==> src/rtl/reset_sequencer.sv <==
// reset_sequencer: holds reset domains until PLL lock is stable, then releases them in order.
// Lock loss, a debounced button press or a software request re-asserts every domain.
module reset_sequencer #(
  parameter int N_OUT       = 2,
  parameter int HOLD_CYCLES = 2**24,
  parameter int STAGE_GAP   = 1024,
  parameter int DEB_CYCLES  = 65536
) (
  input  logic             i_clk,
  input  logic             i_rst,
  input  logic             i_pll_lock,
  input  logic             i_btn,
  input  logic             i_sw_req,
  output logic [N_OUT-1:0] o_rst,
  output logic             o_ready,
  output logic [1:0]       o_cause
);
  localparam int HW = HOLD_CYCLES > 1 ? $clog2(HOLD_CYCLES) : 1;
  localparam int GW = STAGE_GAP   > 1 ? $clog2(STAGE_GAP)   : 1;
  localparam int DW = DEB_CYCLES  > 1 ? $clog2(DEB_CYCLES)  : 1;
  localparam int SW = N_OUT       > 1 ? $clog2(N_OUT)       : 1;

  typedef enum logic [1:0] {S_ASSERT, S_RELEASE, S_RUN} state_t;

  state_t        r_state;
  logic          r_lock_m, r_lock_s, r_btn_m, r_btn_s, r_btn_d;
  logic [DW-1:0] r_deb_cnt;
  logic [HW-1:0] r_hold_cnt;
  logic [GW-1:0] r_gap_cnt;
  logic [SW-1:0] r_stage;
  logic          w_good, w_trig;
  logic [1:0]    w_cause;
  logic [SW-1:0] w_next;

  assign w_good  = r_lock_s & ~r_btn_d;
  assign w_trig  = ~r_lock_s | r_btn_d | i_sw_req;
  // lock loss outranks button, button outranks software
  assign w_cause = ~r_lock_s ? 2'b01 : r_btn_d ? 2'b10 : 2'b11;
  assign w_next  = r_stage + 1'b1;

  always_ff @(posedge i_clk or posedge i_rst) begin
    if (i_rst) begin
      r_state    <= S_ASSERT;
      o_rst      <= '1;
      o_ready    <= 1'b0;
      o_cause    <= 2'b00;
      r_lock_m   <= 1'b0;
      r_lock_s   <= 1'b0;
      r_btn_m    <= 1'b0;
      r_btn_s    <= 1'b0;
      r_btn_d    <= 1'b0;
      r_deb_cnt  <= '0;
      r_hold_cnt <= '0;
      r_gap_cnt  <= '0;
      r_stage    <= '0;
    end else begin
      r_lock_m <= i_pll_lock;
      r_lock_s <= r_lock_m;
      r_btn_m  <= i_btn;
      r_btn_s  <= r_btn_m;
      if (r_btn_s == r_btn_d) r_deb_cnt <= '0;
      else if (r_deb_cnt == DW'(DEB_CYCLES - 1)) begin
        r_btn_d   <= r_btn_s;
        r_deb_cnt <= '0;
      end else r_deb_cnt <= r_deb_cnt + 1'b1;
      if (r_state != S_ASSERT && w_trig) begin
        r_state    <= S_ASSERT;
        o_rst      <= '1;
        o_ready    <= 1'b0;
        o_cause    <= w_cause;
        r_hold_cnt <= '0;
        r_gap_cnt  <= '0;
        r_stage    <= '0;
      end else if (r_state == S_ASSERT) begin
        if (!w_good) r_hold_cnt <= '0;
        else if (r_hold_cnt == HW'(HOLD_CYCLES - 1)) begin
          o_rst[0]   <= 1'b0;
          r_stage    <= '0;
          r_gap_cnt  <= '0;
          r_hold_cnt <= '0;
          o_ready    <= N_OUT == 1;
          r_state    <= N_OUT == 1 ? S_RUN : S_RELEASE;
        end else r_hold_cnt <= r_hold_cnt + 1'b1;
      end else if (r_state == S_RELEASE) begin
        if (r_gap_cnt == GW'(STAGE_GAP - 1)) begin
          r_gap_cnt     <= '0;
          r_stage       <= w_next;
          o_rst[w_next] <= 1'b0;
          if (w_next == SW'(N_OUT - 1)) begin
            o_ready <= 1'b1;
            r_state <= S_RUN;
          end
        end else r_gap_cnt <= r_gap_cnt + 1'b1;
      end
    end
  end
endmodule
==> config.mk <==
export PLATFORM = asap7
export DESIGN_NAME = reset_sequencer
export DESIGN_NICKNAME = d
export VERILOG_FILES = /design/src/rtl/reset_sequencer.sv
export SDC_FILE = /design/constraint.sdc
export NUM_CORES = 1
export LEC_CHECK = 0
export BUFFER_PORTS_ARGS = -buffer_cell BUFx2_ASAP7_75t_R
export CORE_ASPECT_RATIO = 1.25
export CORE_UTILIZATION = 60
export CORNER = WC
export CTS_CLUSTER_DIAMETER = 40
export DETAILED_ROUTE_END_ITERATION = 6
export GPL_TIMING_DRIVEN = 0
export HOLD_SLACK_MARGIN = 8.0
export PLACE_DENSITY = 0.87
export SYNTH_ARGS = -nofsm -noshare
export SYNTH_HDL_FRONTEND = slang
export SYNTH_SLANG_ARGS = --single-unit
==> constraint.sdc <==
# times in ps, capacitances in fF
create_clock -name i_clk -period 680 [get_ports i_clk]
set_input_delay 68 -clock i_clk [delete_from_list [all_inputs] [get_ports i_clk]]
set_output_delay 68 -clock i_clk [all_outputs]
set_load 1 [all_outputs]
======== After elaboration in Yosys (flattened, before gate mapping) ========
Cells that the tools add are included.
storage, ports and cells
  input port bits ......................... 5
  register bits ........................... 63
  word-level logic and storage cells ...... 90
operators by class
  $lt $le $gt $ge ......................... 2
  equal/unequal tests ..................... 8
  add/subtract/negate cells ............... 4
  bitwise gates (word level) .............. 8
  muxes and demuxes ....................... 39
  reductions and logical operators ........ 15
operators with widths
  operator                 count
  $mux W24                 4
  $mux W10                 6
  $mux W16                 2
  $add A24 B1 Y24 const B  1
  $eq A24 B24 Y1 const B   1
  $mux W2                  11
  $add A16 B1 Y16 const B  1
  $eq A16 B16 Y1 const B   1
  $mux W1                  15
  $add A10 B1 Y10 const B  1
  $eq A10 B10 Y1 const B   1
  $reduce_bool A3 Y1       3
  $reduce_bool A2 Y1       4
  $reduce_and A3 Y1        2
  $reduce_and A5 Y1        1
  $reduce_and A4 Y1        1
  $ne A3 B2 Y1 const B     1
  $ne A3 B3 Y1 const B     1
  $not A1 Y1               3
  $and A2 B2 Y2            1
  $eq A2 B1 Y1 const B     1
  $logic_and A1 B1 Y1      2
  $logic_not A2 Y1         1
  $lt A1 B2 Y1 const B     1
  9 further kinds          10

======== Depth between registers and ports, before layout ========
Gate-level depths: netlist of the first run.
  depth in word-level cells ............... 11
  mapped depth ............................ 9

======== Least setup slack after synthesis of the first run ========
No wires, ideal clock.
  path type ............................... register to register
  start point ............................. register r_hold_cnt[19]
  end point ............................... register r_hold_cnt[11]
  data required time ...................... 669.4 ps
  setup slack ............................. 151.6 ps
  period minus slack after synthesis ...... 528.4 ps
  buffers on the path ..................... 3
  cell stages (with the launch flop) ...... 9
  data arrival time ....................... 517.8 ps
  path through ............................ DFFASRHQNx1 OR5x1 OR4x1 OR2x2 BUFx6f AO21x2 BUFx6f OA211x2 BUFx6f
between the ends
  longest elaborated chain between the ends .. 5
ends and longest elaborated chain
  element                   line  text
  start: declaration        28    logic [HW-1:0] r_hold_cnt;
  start signal: assignment  83    end else r_hold_cnt <= r_hold_cnt + 1'b1;
  $eq A24 B24 Y1            76    else if (r_hold_cnt == HW'(HOLD_CYCLES - 1)) begin
  $mux W24                  76
  $mux W24                  75    if (!w_good) r_hold_cnt <= '0;
  $mux W24                  74    end else if (r_state == S_ASSERT) begin
  $mux W24                  66    if (r_state != S_ASSERT && w_trig) begin
Every way passes these cells. The select of a mux whose other input is x is not followed.
A chain may end at the register's enable or synchronous reset.

======== Worst setup path after layout of the first run ========
  start point ............................. register r_hold_cnt[19]
  end point ............................... register r_hold_cnt[12]
The elaborated chain is that of the path after synthesis.

==> reports/results.ini, run 1 <==
[timing]
tightest_slew_ps=113
rsz0062_at_grt=false
fin_setup_tns_ps=0
period_needed_ps=568
period_share_pct=83.6
max_slew_margin_pct=64.8
finalClockSkew_ps=10.5
drv_slew=0
hold_violations=0
fmax_mhz=1760
finalSetupViolations=0
fin_hold_ws_ps=31.8

[pwr]
leakagePower_nw=590
power_density_nw_per_um2=2070
vdd_ir_drop_max_uv=645

[clock_network]
numCtsBuffers=9
post-cts-setup-buffer-count=0
cts_root_buf=BUFx2
cts_tree=done
clkTransAtPathRegs_ps=56
clockBufferDepth=2
htreeDepth=3
cts_sinks=62
clkLatencyLatePin_ps=98

[drt]
dr_wl_m3_microns=421
drt-pass1-iter-count=4
totalWireLength_microns=785
dr_total_vias=3310
wl_m2_microns=263
routed_via_density=6.78
ant_nets=0
route.m4.wl_microns=75
drc=0
wl_per_cell_microns=1.61
drtIter0Drc=79

[finish]
antennaDiodeCount=0
drive_above_1_share_pct=26.6
layout.cells.non_filler=488
finalNetCount=414
multi_input_area_sq_um=21.9
nFillCells=393
area_growth_pct=17.1
regArea_sq_um=23.5

[yosys]
yosys_warnings=1
yosysTopAreaCell=DFFASRHQNx1
synth_ff_type=DFFASRHQNx1
seq_area_frac_synth_pct=48.2
synth_cell_types=32
synth_area_sq_um=48.8
syn_avg_cell_area_sq_um=0.153
synth_area_leaders=DFFASRHQNx1 (48%), AND3x1 (5.6%), OAI21x1 (5.0%)
ys_seq_elements=62
postSynth.asyncResetShare_pct=100
synth_top_area_share_pct=48.2
synthCells=318

[worst_setup_path]
cp_top_family=simple AND/OR/NAND/NOR gates
cp_slowest_stage_delay_ps=128
cp_common_cell=BUFx6f
cp.arrival_ps=662
cp_slowest_cell=DFFASRHQNx1
cp.required_ps=774
critPathCaptureType=flop
path_class=reg -> reg
crit_chain=OR5x1, OR4x1, OR2x2, BUFx6f, AO21x2, BUFx6f, OA211x2, BUFx6f
path_buf_inv=3
crit_path_max_fanout=10
worst_setup_path_start_kind=flop

[die]
num_rows=37
dieArea_sq_um=122
die_w_microns=10.1
ioPinCount=10
initial_utilization_pct=61.1
core_area_sq_um=79.8
die_y_microns=12.1

[placed_design]
dp_hpwl_microns=573
placed_cells=464
port-buffer-count=9
gp_congestion=0.555

[global_routing]
grt_usage_pct=8.36
grt_pass1_vias=3010
overflow=0
grt_pass1_wl_mm=1.34
grt_max_degree=24

[min_path]
min_path_type=in -> async

[job]
maxCapViolCount=0

[outcome]
status=finished clean

==> cell usage in the layout (no fill, tap or decap), types with 2 or more instances in the layout <==
cell type,n
OA21x2,6
NOR3x1,4
AND4x1,5
BUFx3,2
TIEHIx1,62
OAI21x1,21
OR2x2,8
XOR2x2,7
INVx1,26
OR4x1,19
INVx4,2
BUFx2,38
AO21x1,10
BUFx12f,2
AO31x2,4
XNOR2x2,2
AO32x1,4
BUFx10,2
AOI21x1,4
INVx3,2
DFFASRHQNx1,62
OR3x1,20
NOR2x1,8
NAND2x1,15
AOI22x1,2
AND3x1,31
BUFx6f,8
OR5x1,7
AND2x2,13
OA211x2,10
==> sequential cells by signal, indices dropped and copies added, names as in the netlist, 2 cells and up <==
name and count:
o_cause 2, r_gap_cnt 10, r_hold_cnt 24, r_deb_cnt 16
o_rst 2
==> cells in the mapped netlist (6+ instances only) <==
| cell type | instances |
|---|---|
| OAI21x1 | 21 |
| OR5x1 | 7 |
| OR3x1 | 20 |
| NAND2x1 | 15 |
| AND2x2 | 13 |
| DFFASRHQNx1 | 62 |
| AND3x1 | 31 |
| INVx1 | 27 |
| OA211x2 | 10 |
| OA21x2 | 6 |
| BUFx6f | 8 |
| AO21x1 | 10 |
| OR4x1 | 19 |
| XOR2x2 | 7 |
| BUFx2 | 12 |
| NOR2x1 | 8 |
| OR2x2 | 8 |
==> cell families (layout without fill, tap and decap cells) <==
logic type / Yosys count / after routing / synth area share [%]
buf+inv: 49 / 84 / 6.96
compound gates: 66 / 66 / 16.5
flops: 62 / 62 / 48.2
simple gates: 131 / 131 / 25.4
other cells: 1 / 62 / 0.0896
xor+xnor: 9 / 9 / 2.96
==> worst paths after layout <==
path,cells after the start,slack [ps],from,endpoint
max,8,112,r_hold_cnt[19],r_hold_cnt[12]
min,4,32,i_rst,r_deb_cnt[4]
max reg2reg,8,112,r_hold_cnt[19],r_hold_cnt[12]
min reg2reg,1,62,r_lock_m,r_lock_s
max in group asynchronous,5,531,i_rst,o_rst[0]
min in group i_clk,4,37,i_btn,r_btn_m
==> stage by stage <==
stage | setup slack [ps] | utilization [%] | total power (W) | cell area (sq um)
after floorplan | 152 | - | 0.0000605 | 51.5
after global placement | 111 | 68.0 | 0.0000617 | 54.3
after detailed placement | 124 | 68.7 | 0.0000626 | 54.8
after CTS | 115 | 71.4 | 0.000118 | 57.0
after global routing | 99.6 | 71.6 | 0.000122 | 57.2
final | 112 | 71.6 | 0.000118 | 57.2
==> power breakdown <==
part           leakage (nW)  switching, W  internal [W]
sequential              121   0.000000913     0.0000503
combinational           445    0.00000639    0.00000346
clock                  24.5     0.0000331     0.0000234
total                   590     0.0000404     0.0000772
==> worst reg2reg max path, stage by stage, from the launching register on <==
cell and delay (ps):
DFFASRHQNx1 128, OR5x1 101, OR4x1 88, OR2x2 48, BUFx6f 31, AO21x2 48, BUFx6f 35, OA211x2 61
BUFx6f 27
==> layer usage <==
metal | global-route usage (%) | vias up | part of all wire (%)
M7 | 0 | - | 0
M6 | 0 | 0 | 0
M5 | 2.81 | 0 | 2.9
M4 | 2.24 | 24 | 9.6
M3 | 17.6 | 242 | 54
M2 | 18.3 | 1797 | 34
M1 | - | 1247 | -
==> timing repair <==
action	in CTS	in global routing
endpoints found under the setup margin	0	0
gates resized for setup	0	0
hold endpoints to repair	19	2
hold buffers	6	2
==> layout make-up <==
cell class / count / area share, %
inverter: 27 / 2.12
timing repair buffer: 19 / 3.09
clock buffer: 11 / 1.86
tie: 62 / 4.74
sequential: 62 / 41.1
buffer: 22 / 3.88
clock inverter: 5 / 1.17
tap: 74 / 3.78
multi-input combinational: 206 / 38.2
Note: power is estimated with default switching activity, not from simulation.
==> run 2: changes to the inputs <==
--- a/config.mk
+++ b/config.mk
@@ -7,13 +7,13 @@
 export LEC_CHECK = 0
 export BUFFER_PORTS_ARGS = -buffer_cell BUFx2_ASAP7_75t_R
 export CORE_ASPECT_RATIO = 1.25
-export CORE_UTILIZATION = 60
+export CORE_UTILIZATION = 56
 export CORNER = WC
 export CTS_CLUSTER_DIAMETER = 40
 export DETAILED_ROUTE_END_ITERATION = 6
 export GPL_TIMING_DRIVEN = 0
 export HOLD_SLACK_MARGIN = 8.0
-export PLACE_DENSITY = 0.87
+export PLACE_DENSITY = 0.86
 export SYNTH_ARGS = -nofsm -noshare
 export SYNTH_HDL_FRONTEND = slang
 export SYNTH_SLANG_ARGS = --single-unit
==> constraint.sdc (replaced) <==
# times in ps, capacitances in fF
create_clock -name i_clk -period 470 [get_ports i_clk]
set_input_delay 47 -clock i_clk [delete_from_list [all_inputs] [get_ports i_clk]]
set_output_delay 47 -clock i_clk [all_outputs]
set_load 1 [all_outputs]
==> reports/results.ini, run 2 (synthesis gave the netlist of run 1 again) <==
[pwr]
vdd_ir_drop_max_uv=1130
power_density_nw_per_um2=2880
report.power.total_w=0.000173
leakagePower_nw=639

[die]
die_y_microns=12.4
dieArea_sq_um=129
core_area_sq_um=85.3
num_rows=38
ioPinCount=10
die_w_microns=10.3
initial_utilization_pct=57.2

[finish]
largest-register=r_hold_cnt
drive_above_1_share_pct=33.1
post-route-util_pct=70.2
antennaDiodeCount=0
mostFrequentLayoutCells=BUFx2 (62), DFFASRHQNx1 (62), TIEHIx1 (62)
largestRegisters=r_hold_cnt (24), r_deb_cnt (16), r_gap_cnt (10)
largest_register_ffs=24
layout.cells.non_filler=523
area_growth_pct=22.8
finalNetCount=447

[worst_setup_path]
cp.arrival_ps=570
crit_path_max_fanout=8
cp_common_cell=BUFx6f
cp_slowest_stage_delay_ps=103
path_class=reg -> reg
crit_chain=OR3x1, BUFx3, OR4x1, OR2x6, AO21x2, BUFx6f, OA211x2, BUFx6f
cp.required_ps=565
worst_setup_path_start_kind=flop
cp_top_family=simple AND/OR/NAND/NOR gates
path_buf_inv=3
critPathCaptureType=flop
cp_slowest_cell=DFFASRHQNx1

[drt]
routed_via_density=6.63
drtIter0Drc=74
wl_per_cell_microns=1.65
drt-pass1-iter-count=4
drc=0
totalWireLength_microns=861
dr_total_vias=3469
ant_nets=0

[placed_design]
placed_cells=466
gp_congestion=0.592
dp_hpwl_microns=585
pre_cts_ws_ps=-82.2
port-buffer-count=9

[timing]
drv_slew=0
tightest_slew_ps=90.6
period_share_pct=101
finalClockSkew_ps=9.04
fin_hold_ws_ps=19.8
hold_violations=0
finalSetupViolations=3
rsz0062_at_grt=true
period_needed_ps=475
setup_ws_ps=-5.04
max_slew_margin_pct=71.7
fmax_mhz=2110

[global_routing]
use_m4_pct=2.05
grt_usage_pct=8.47
grtUsagem3_pct=18.7
overflow=0
grt_max_degree=25
top_usage_layer=M3
grt_use_m2_pct=17.3
grt_pass1_vias=3164
grt_pass1_wl_mm=1.42

[clock_network]
clkLatencyLatePin_ps=97
numCtsBuffers=9
clockBufferDepth=2
cts_sinks=62
cts_tree=done
cts_root_buf=BUFx2
htreeDepth=3
clkTransAtPathRegs_ps=51

[min_path]
min_path_type=in -> reg

[job]
maxCapViolCount=0

[outcome]
status=finished, violations left
violations=setup timing

==> run 2: worst min-delay path: stages <==
cell and delay (ps):
BUFx2 23, BUFx2 26, BUFx2 26, BUFx2 26
==> run 2: report_power, final <==
part | internal (W) | switching [W]
clock network | 0.0000364 | 0.0000453
registers | 0.0000728 | 0.000000731
logic | 0.00000650 | 0.0000105
==> run 2: stage by stage <==
step / cell area (sq um) / setup TNS (ps)
3_5_place_dp: 55.0 / -1549
2_1_floorplan: 51.5 / -679
5_1_grt: 59.9 / -96.3
6_report: 59.9 / -6.67
4_1_cts: 59.2 / -28.4
3_3_place_gp: 54.4 / -1620
==> run 2: worst paths after layout <==
path / from / end / slack, ps / depth (start not counted)
max: r_hold_cnt[1] / r_hold_cnt[12] / -5 / 8
min: i_pll_lock / r_lock_m / 20 / 4
max reg2reg: r_hold_cnt[1] / r_hold_cnt[12] / -5 / 8
min reg2reg: r_btn_m / r_btn_s / 68 / 1
max in group asynchronous: i_rst / o_rst[0] / 279 / 7
min in group asynchronous: i_rst / r_deb_cnt[2] / 38 / 5
==> run 2: layer usage <==
layer / vias up / wire, microns
M7: - / 0
M6: 0 / 0
M5: 0 / 27
M4: 27 / 61
M3: 200 / 469
M2: 1930 / 303
M1: 1312 / -
==> run 2: area by class of cell <==
cell class,count,area [sq um]
tap,76,2.22
tie,62,2.71
clock buffer,12,1.21
fill,397,25.4
buffer,14,1.34
multi-input combinational,206,22.3
inverter,27,1.21
sequential,62,23.5
clock inverter,4,0.335
timing repair buffer,60,5.12
==> run 2: timing repair <==
| action | CTS | global route |
|---|---|---|
| pin swaps | 21 | 6 |
| setup buffers | 29 | 10 |
| hold buffers | 8 | 1 |
| setup endpoints to repair | 39 | 32 |
| hold endpoints to repair | 18 | 9 |
| cloned | 1 | 0 |
| resized for setup | 20 | 3 |
==> run 3: changes to the inputs <==
--- a/config.mk
+++ b/config.mk
@@ -7,6 +7,7 @@
 export LEC_CHECK = 0
 export BUFFER_PORTS_ARGS = -buffer_cell BUFx2_ASAP7_75t_R
 export CORE_ASPECT_RATIO = 1.25
+export CORE_MARGIN = 1.2
 export CORE_UTILIZATION = 56
 export CORNER = WC
 export CTS_CLUSTER_DIAMETER = 40
==> reports/results.ini, run 3 (synthesis gave the netlist of run 1 again) <==
[outcome]
status=finished, violations left
violations=setup timing

[finish]
area_growth_pct=22.9
antennaDiodeCount=0
drive_above_1_share_pct=34.0
largestRegisters=r_hold_cnt (24), r_deb_cnt (16), r_gap_cnt (10)
layout.cells.non_filler=523
largest_register_ffs=24
mostFrequentLayoutCells=BUFx2 (63), DFFASRHQNx1 (62), TIEHIx1 (62)
layout_commonest_cell=BUFx2
largest-register=r_hold_cnt
finalNetCount=447

[clock_network]
htreeDepth=3
clkLatencyLatePin_ps=102
numCtsBuffers=9
cts_tree=done
clockBufferDepth=2
clkTransAtPathRegs_ps=53
cts_sinks=62
cts_root_buf=BUFx2

[timing]
period_needed_ps=478
fmax_mhz=2090
rsz0062_at_grt=true
hold_violations=0
tightest_slew_ps=99.3
setup_ws_ps=-8.39
drv_slew=0
finalSetupViolations=5
finalClockSkew_ps=10.4
period_share_pct=102
max_slew_margin_pct=69.0
fin_hold_ws_ps=23.2

[pwr]
switching_share_pct=36.5
p_clk_share_pct=45.8
power_density_nw_per_um2=2790
vdd_ir_drop_max_uv=1460
combPwrFrac_pct=10.1
p_switching_w=0.0000611
p_int_w=0.000105
p_seq_share_pct=44.1
leakagePower_nw=642

[drt]
dr_total_vias=3572
drt-pass1-iter-count=4
totalWireLength_microns=883
wl_per_cell_microns=1.69
drc=0
drtIter0Drc=66
routed_via_density=6.83
ant_nets=0

[global_routing]
grt_usage_pct=8.19
overflow=0
grt_max_degree=27
grt_pass1_vias=3294
grt_pass1_wl_mm=1.46

[worst_setup_path]
crit_path_max_fanout=6
r2r_start=r_hold_cnt[19]
rrSetupSlack_ps=-8
crit_chain=OR5x1, OR4x1, BUFx3, OAI21x1, AO21x1, AND4x1
cp_slowest_cell=DFFASRHQNx1
critPathCaptureType=flop
cp.arrival_ps=551
path_class=reg -> reg
cp.required_ps=543
cp_slowest_stage_delay_ps=106
worst_setup_path_start_kind=flop
r2r-end=r_gap_cnt[7]
r2r_cells=6

[job]
maxCapViolCount=0

[min_path]
hp-start=i_sw_req
holdPathStages=4
min_to=o_cause[0]
min_path_type=in -> reg

[die]
initial_utilization_pct=57.6
core_area_sq_um=84.8
dieArea_sq_um=138
ioPinCount=10
die_w_microns=10.7
die_y_microns=12.8
num_rows=38

[placed_design]
placed_cells=466
gp_congestion=0.619
dp_hpwl_microns=576
port-buffer-count=9

[run 3: power groups by stage]
stage | Combinational [W] | Clock, W | Sequential (W)
after floorplan | 0.0000107 | 0 | 0.0000766
after global placement | 0.0000123 | 0 | 0.0000768
after detailed placement | 0.0000137 | 0 | 0.0000767
after CTS | 0.0000163 | 0.0000768 | 0.0000737
after global routing | 0.0000179 | 0.0000822 | 0.0000738
final | 0.0000170 | 0.0000766 | 0.0000737
[run 3: worst max-delay path by stage]
| stage | startpoint | endpoint | slack [ps] | cells past startpoint |
|---|---|---|---|---|
| final | r_hold_cnt[19] | r_gap_cnt[7] | -8 | 6 |
| after global routing | r_hold_cnt[19] | r_gap_cnt[7] | -16 | 6 |
| after CTS | r_hold_cnt[17] | r_hold_cnt[12] | -15 | 7 |
| after detailed placement | r_hold_cnt[19] | r_hold_cnt[12] | -82 | 8 |
| after global placement | r_hold_cnt[19] | r_hold_cnt[13] | -82 | 8 |
| after floorplan | r_hold_cnt[19] | r_hold_cnt[17] | -55 | 8 |
[run 3: through the flow]
stage / cell area (sq um) / power [W] / utilization (%) / setup TNS [ps] / worst slack (ps)
after floorplan: 51.5 / 0.0000873 / - / -679 / -54.9
after global placement: 54.4 / 0.0000890 / 64.2 / -1624 / -81.5
after detailed placement: 55.0 / 0.0000904 / 64.9 / -1536 / -82.1
after CTS: 59.0 / 0.000167 / 69.6 / -74.8 / -14.8
after global routing: 60.0 / 0.000174 / 70.7 / -93.8 / -16.3
final: 60.0 / 0.000167 / 70.7 / -12.7 / -8.39
[run 3: final cells by class]
cell class / instances / area (sq um)
buffer: 12 / 1.12
fill: 365 / 24.8
tie: 62 / 2.71
multi-input combinational: 206 / 22.4
clock buffer: 10 / 0.831
timing repair buffer: 62 / 5.44
inverter: 27 / 1.22
tap: 76 / 2.22
clock inverter: 6 / 0.554
sequential: 62 / 23.5
[run 3: repair_timing]
| action | 4_1_cts | 5_1_grt |
|---|---|---|
| hold endpoints to repair | 36 | 2 |
| gates cloned | 1 | 0 |
| hold buffers | 9 | 2 |
| setup buffers | 27 | 12 |
| pin swaps | 22 | 14 |
| setup endpoints to repair | 39 | 29 |
| resized for setup | 22 | 7 |
[run 3: worst max-delay path, delay by kind of cell, from the launching register on]
kind                   cells  cell delay [ps]
and+or+nand+nor            3              212
DFF                        1              106
AOI/OAI and AO/OA          2               94
buffers and inverters      1               39
[run 3: routing by layer]
metal  global-route usage [%]  share of wire (%)  routed length (microns)  vias up
M1                          -                  -                        -     1313
M2                       17.1                 34                      298     2015
M3                       17.3                 56                      491      221
M4                       3.15                8.2                       72       23
M5                       2.52                2.4                       21        0
M6                          0                  0                        0        0
M7                          0                  0                        0        -
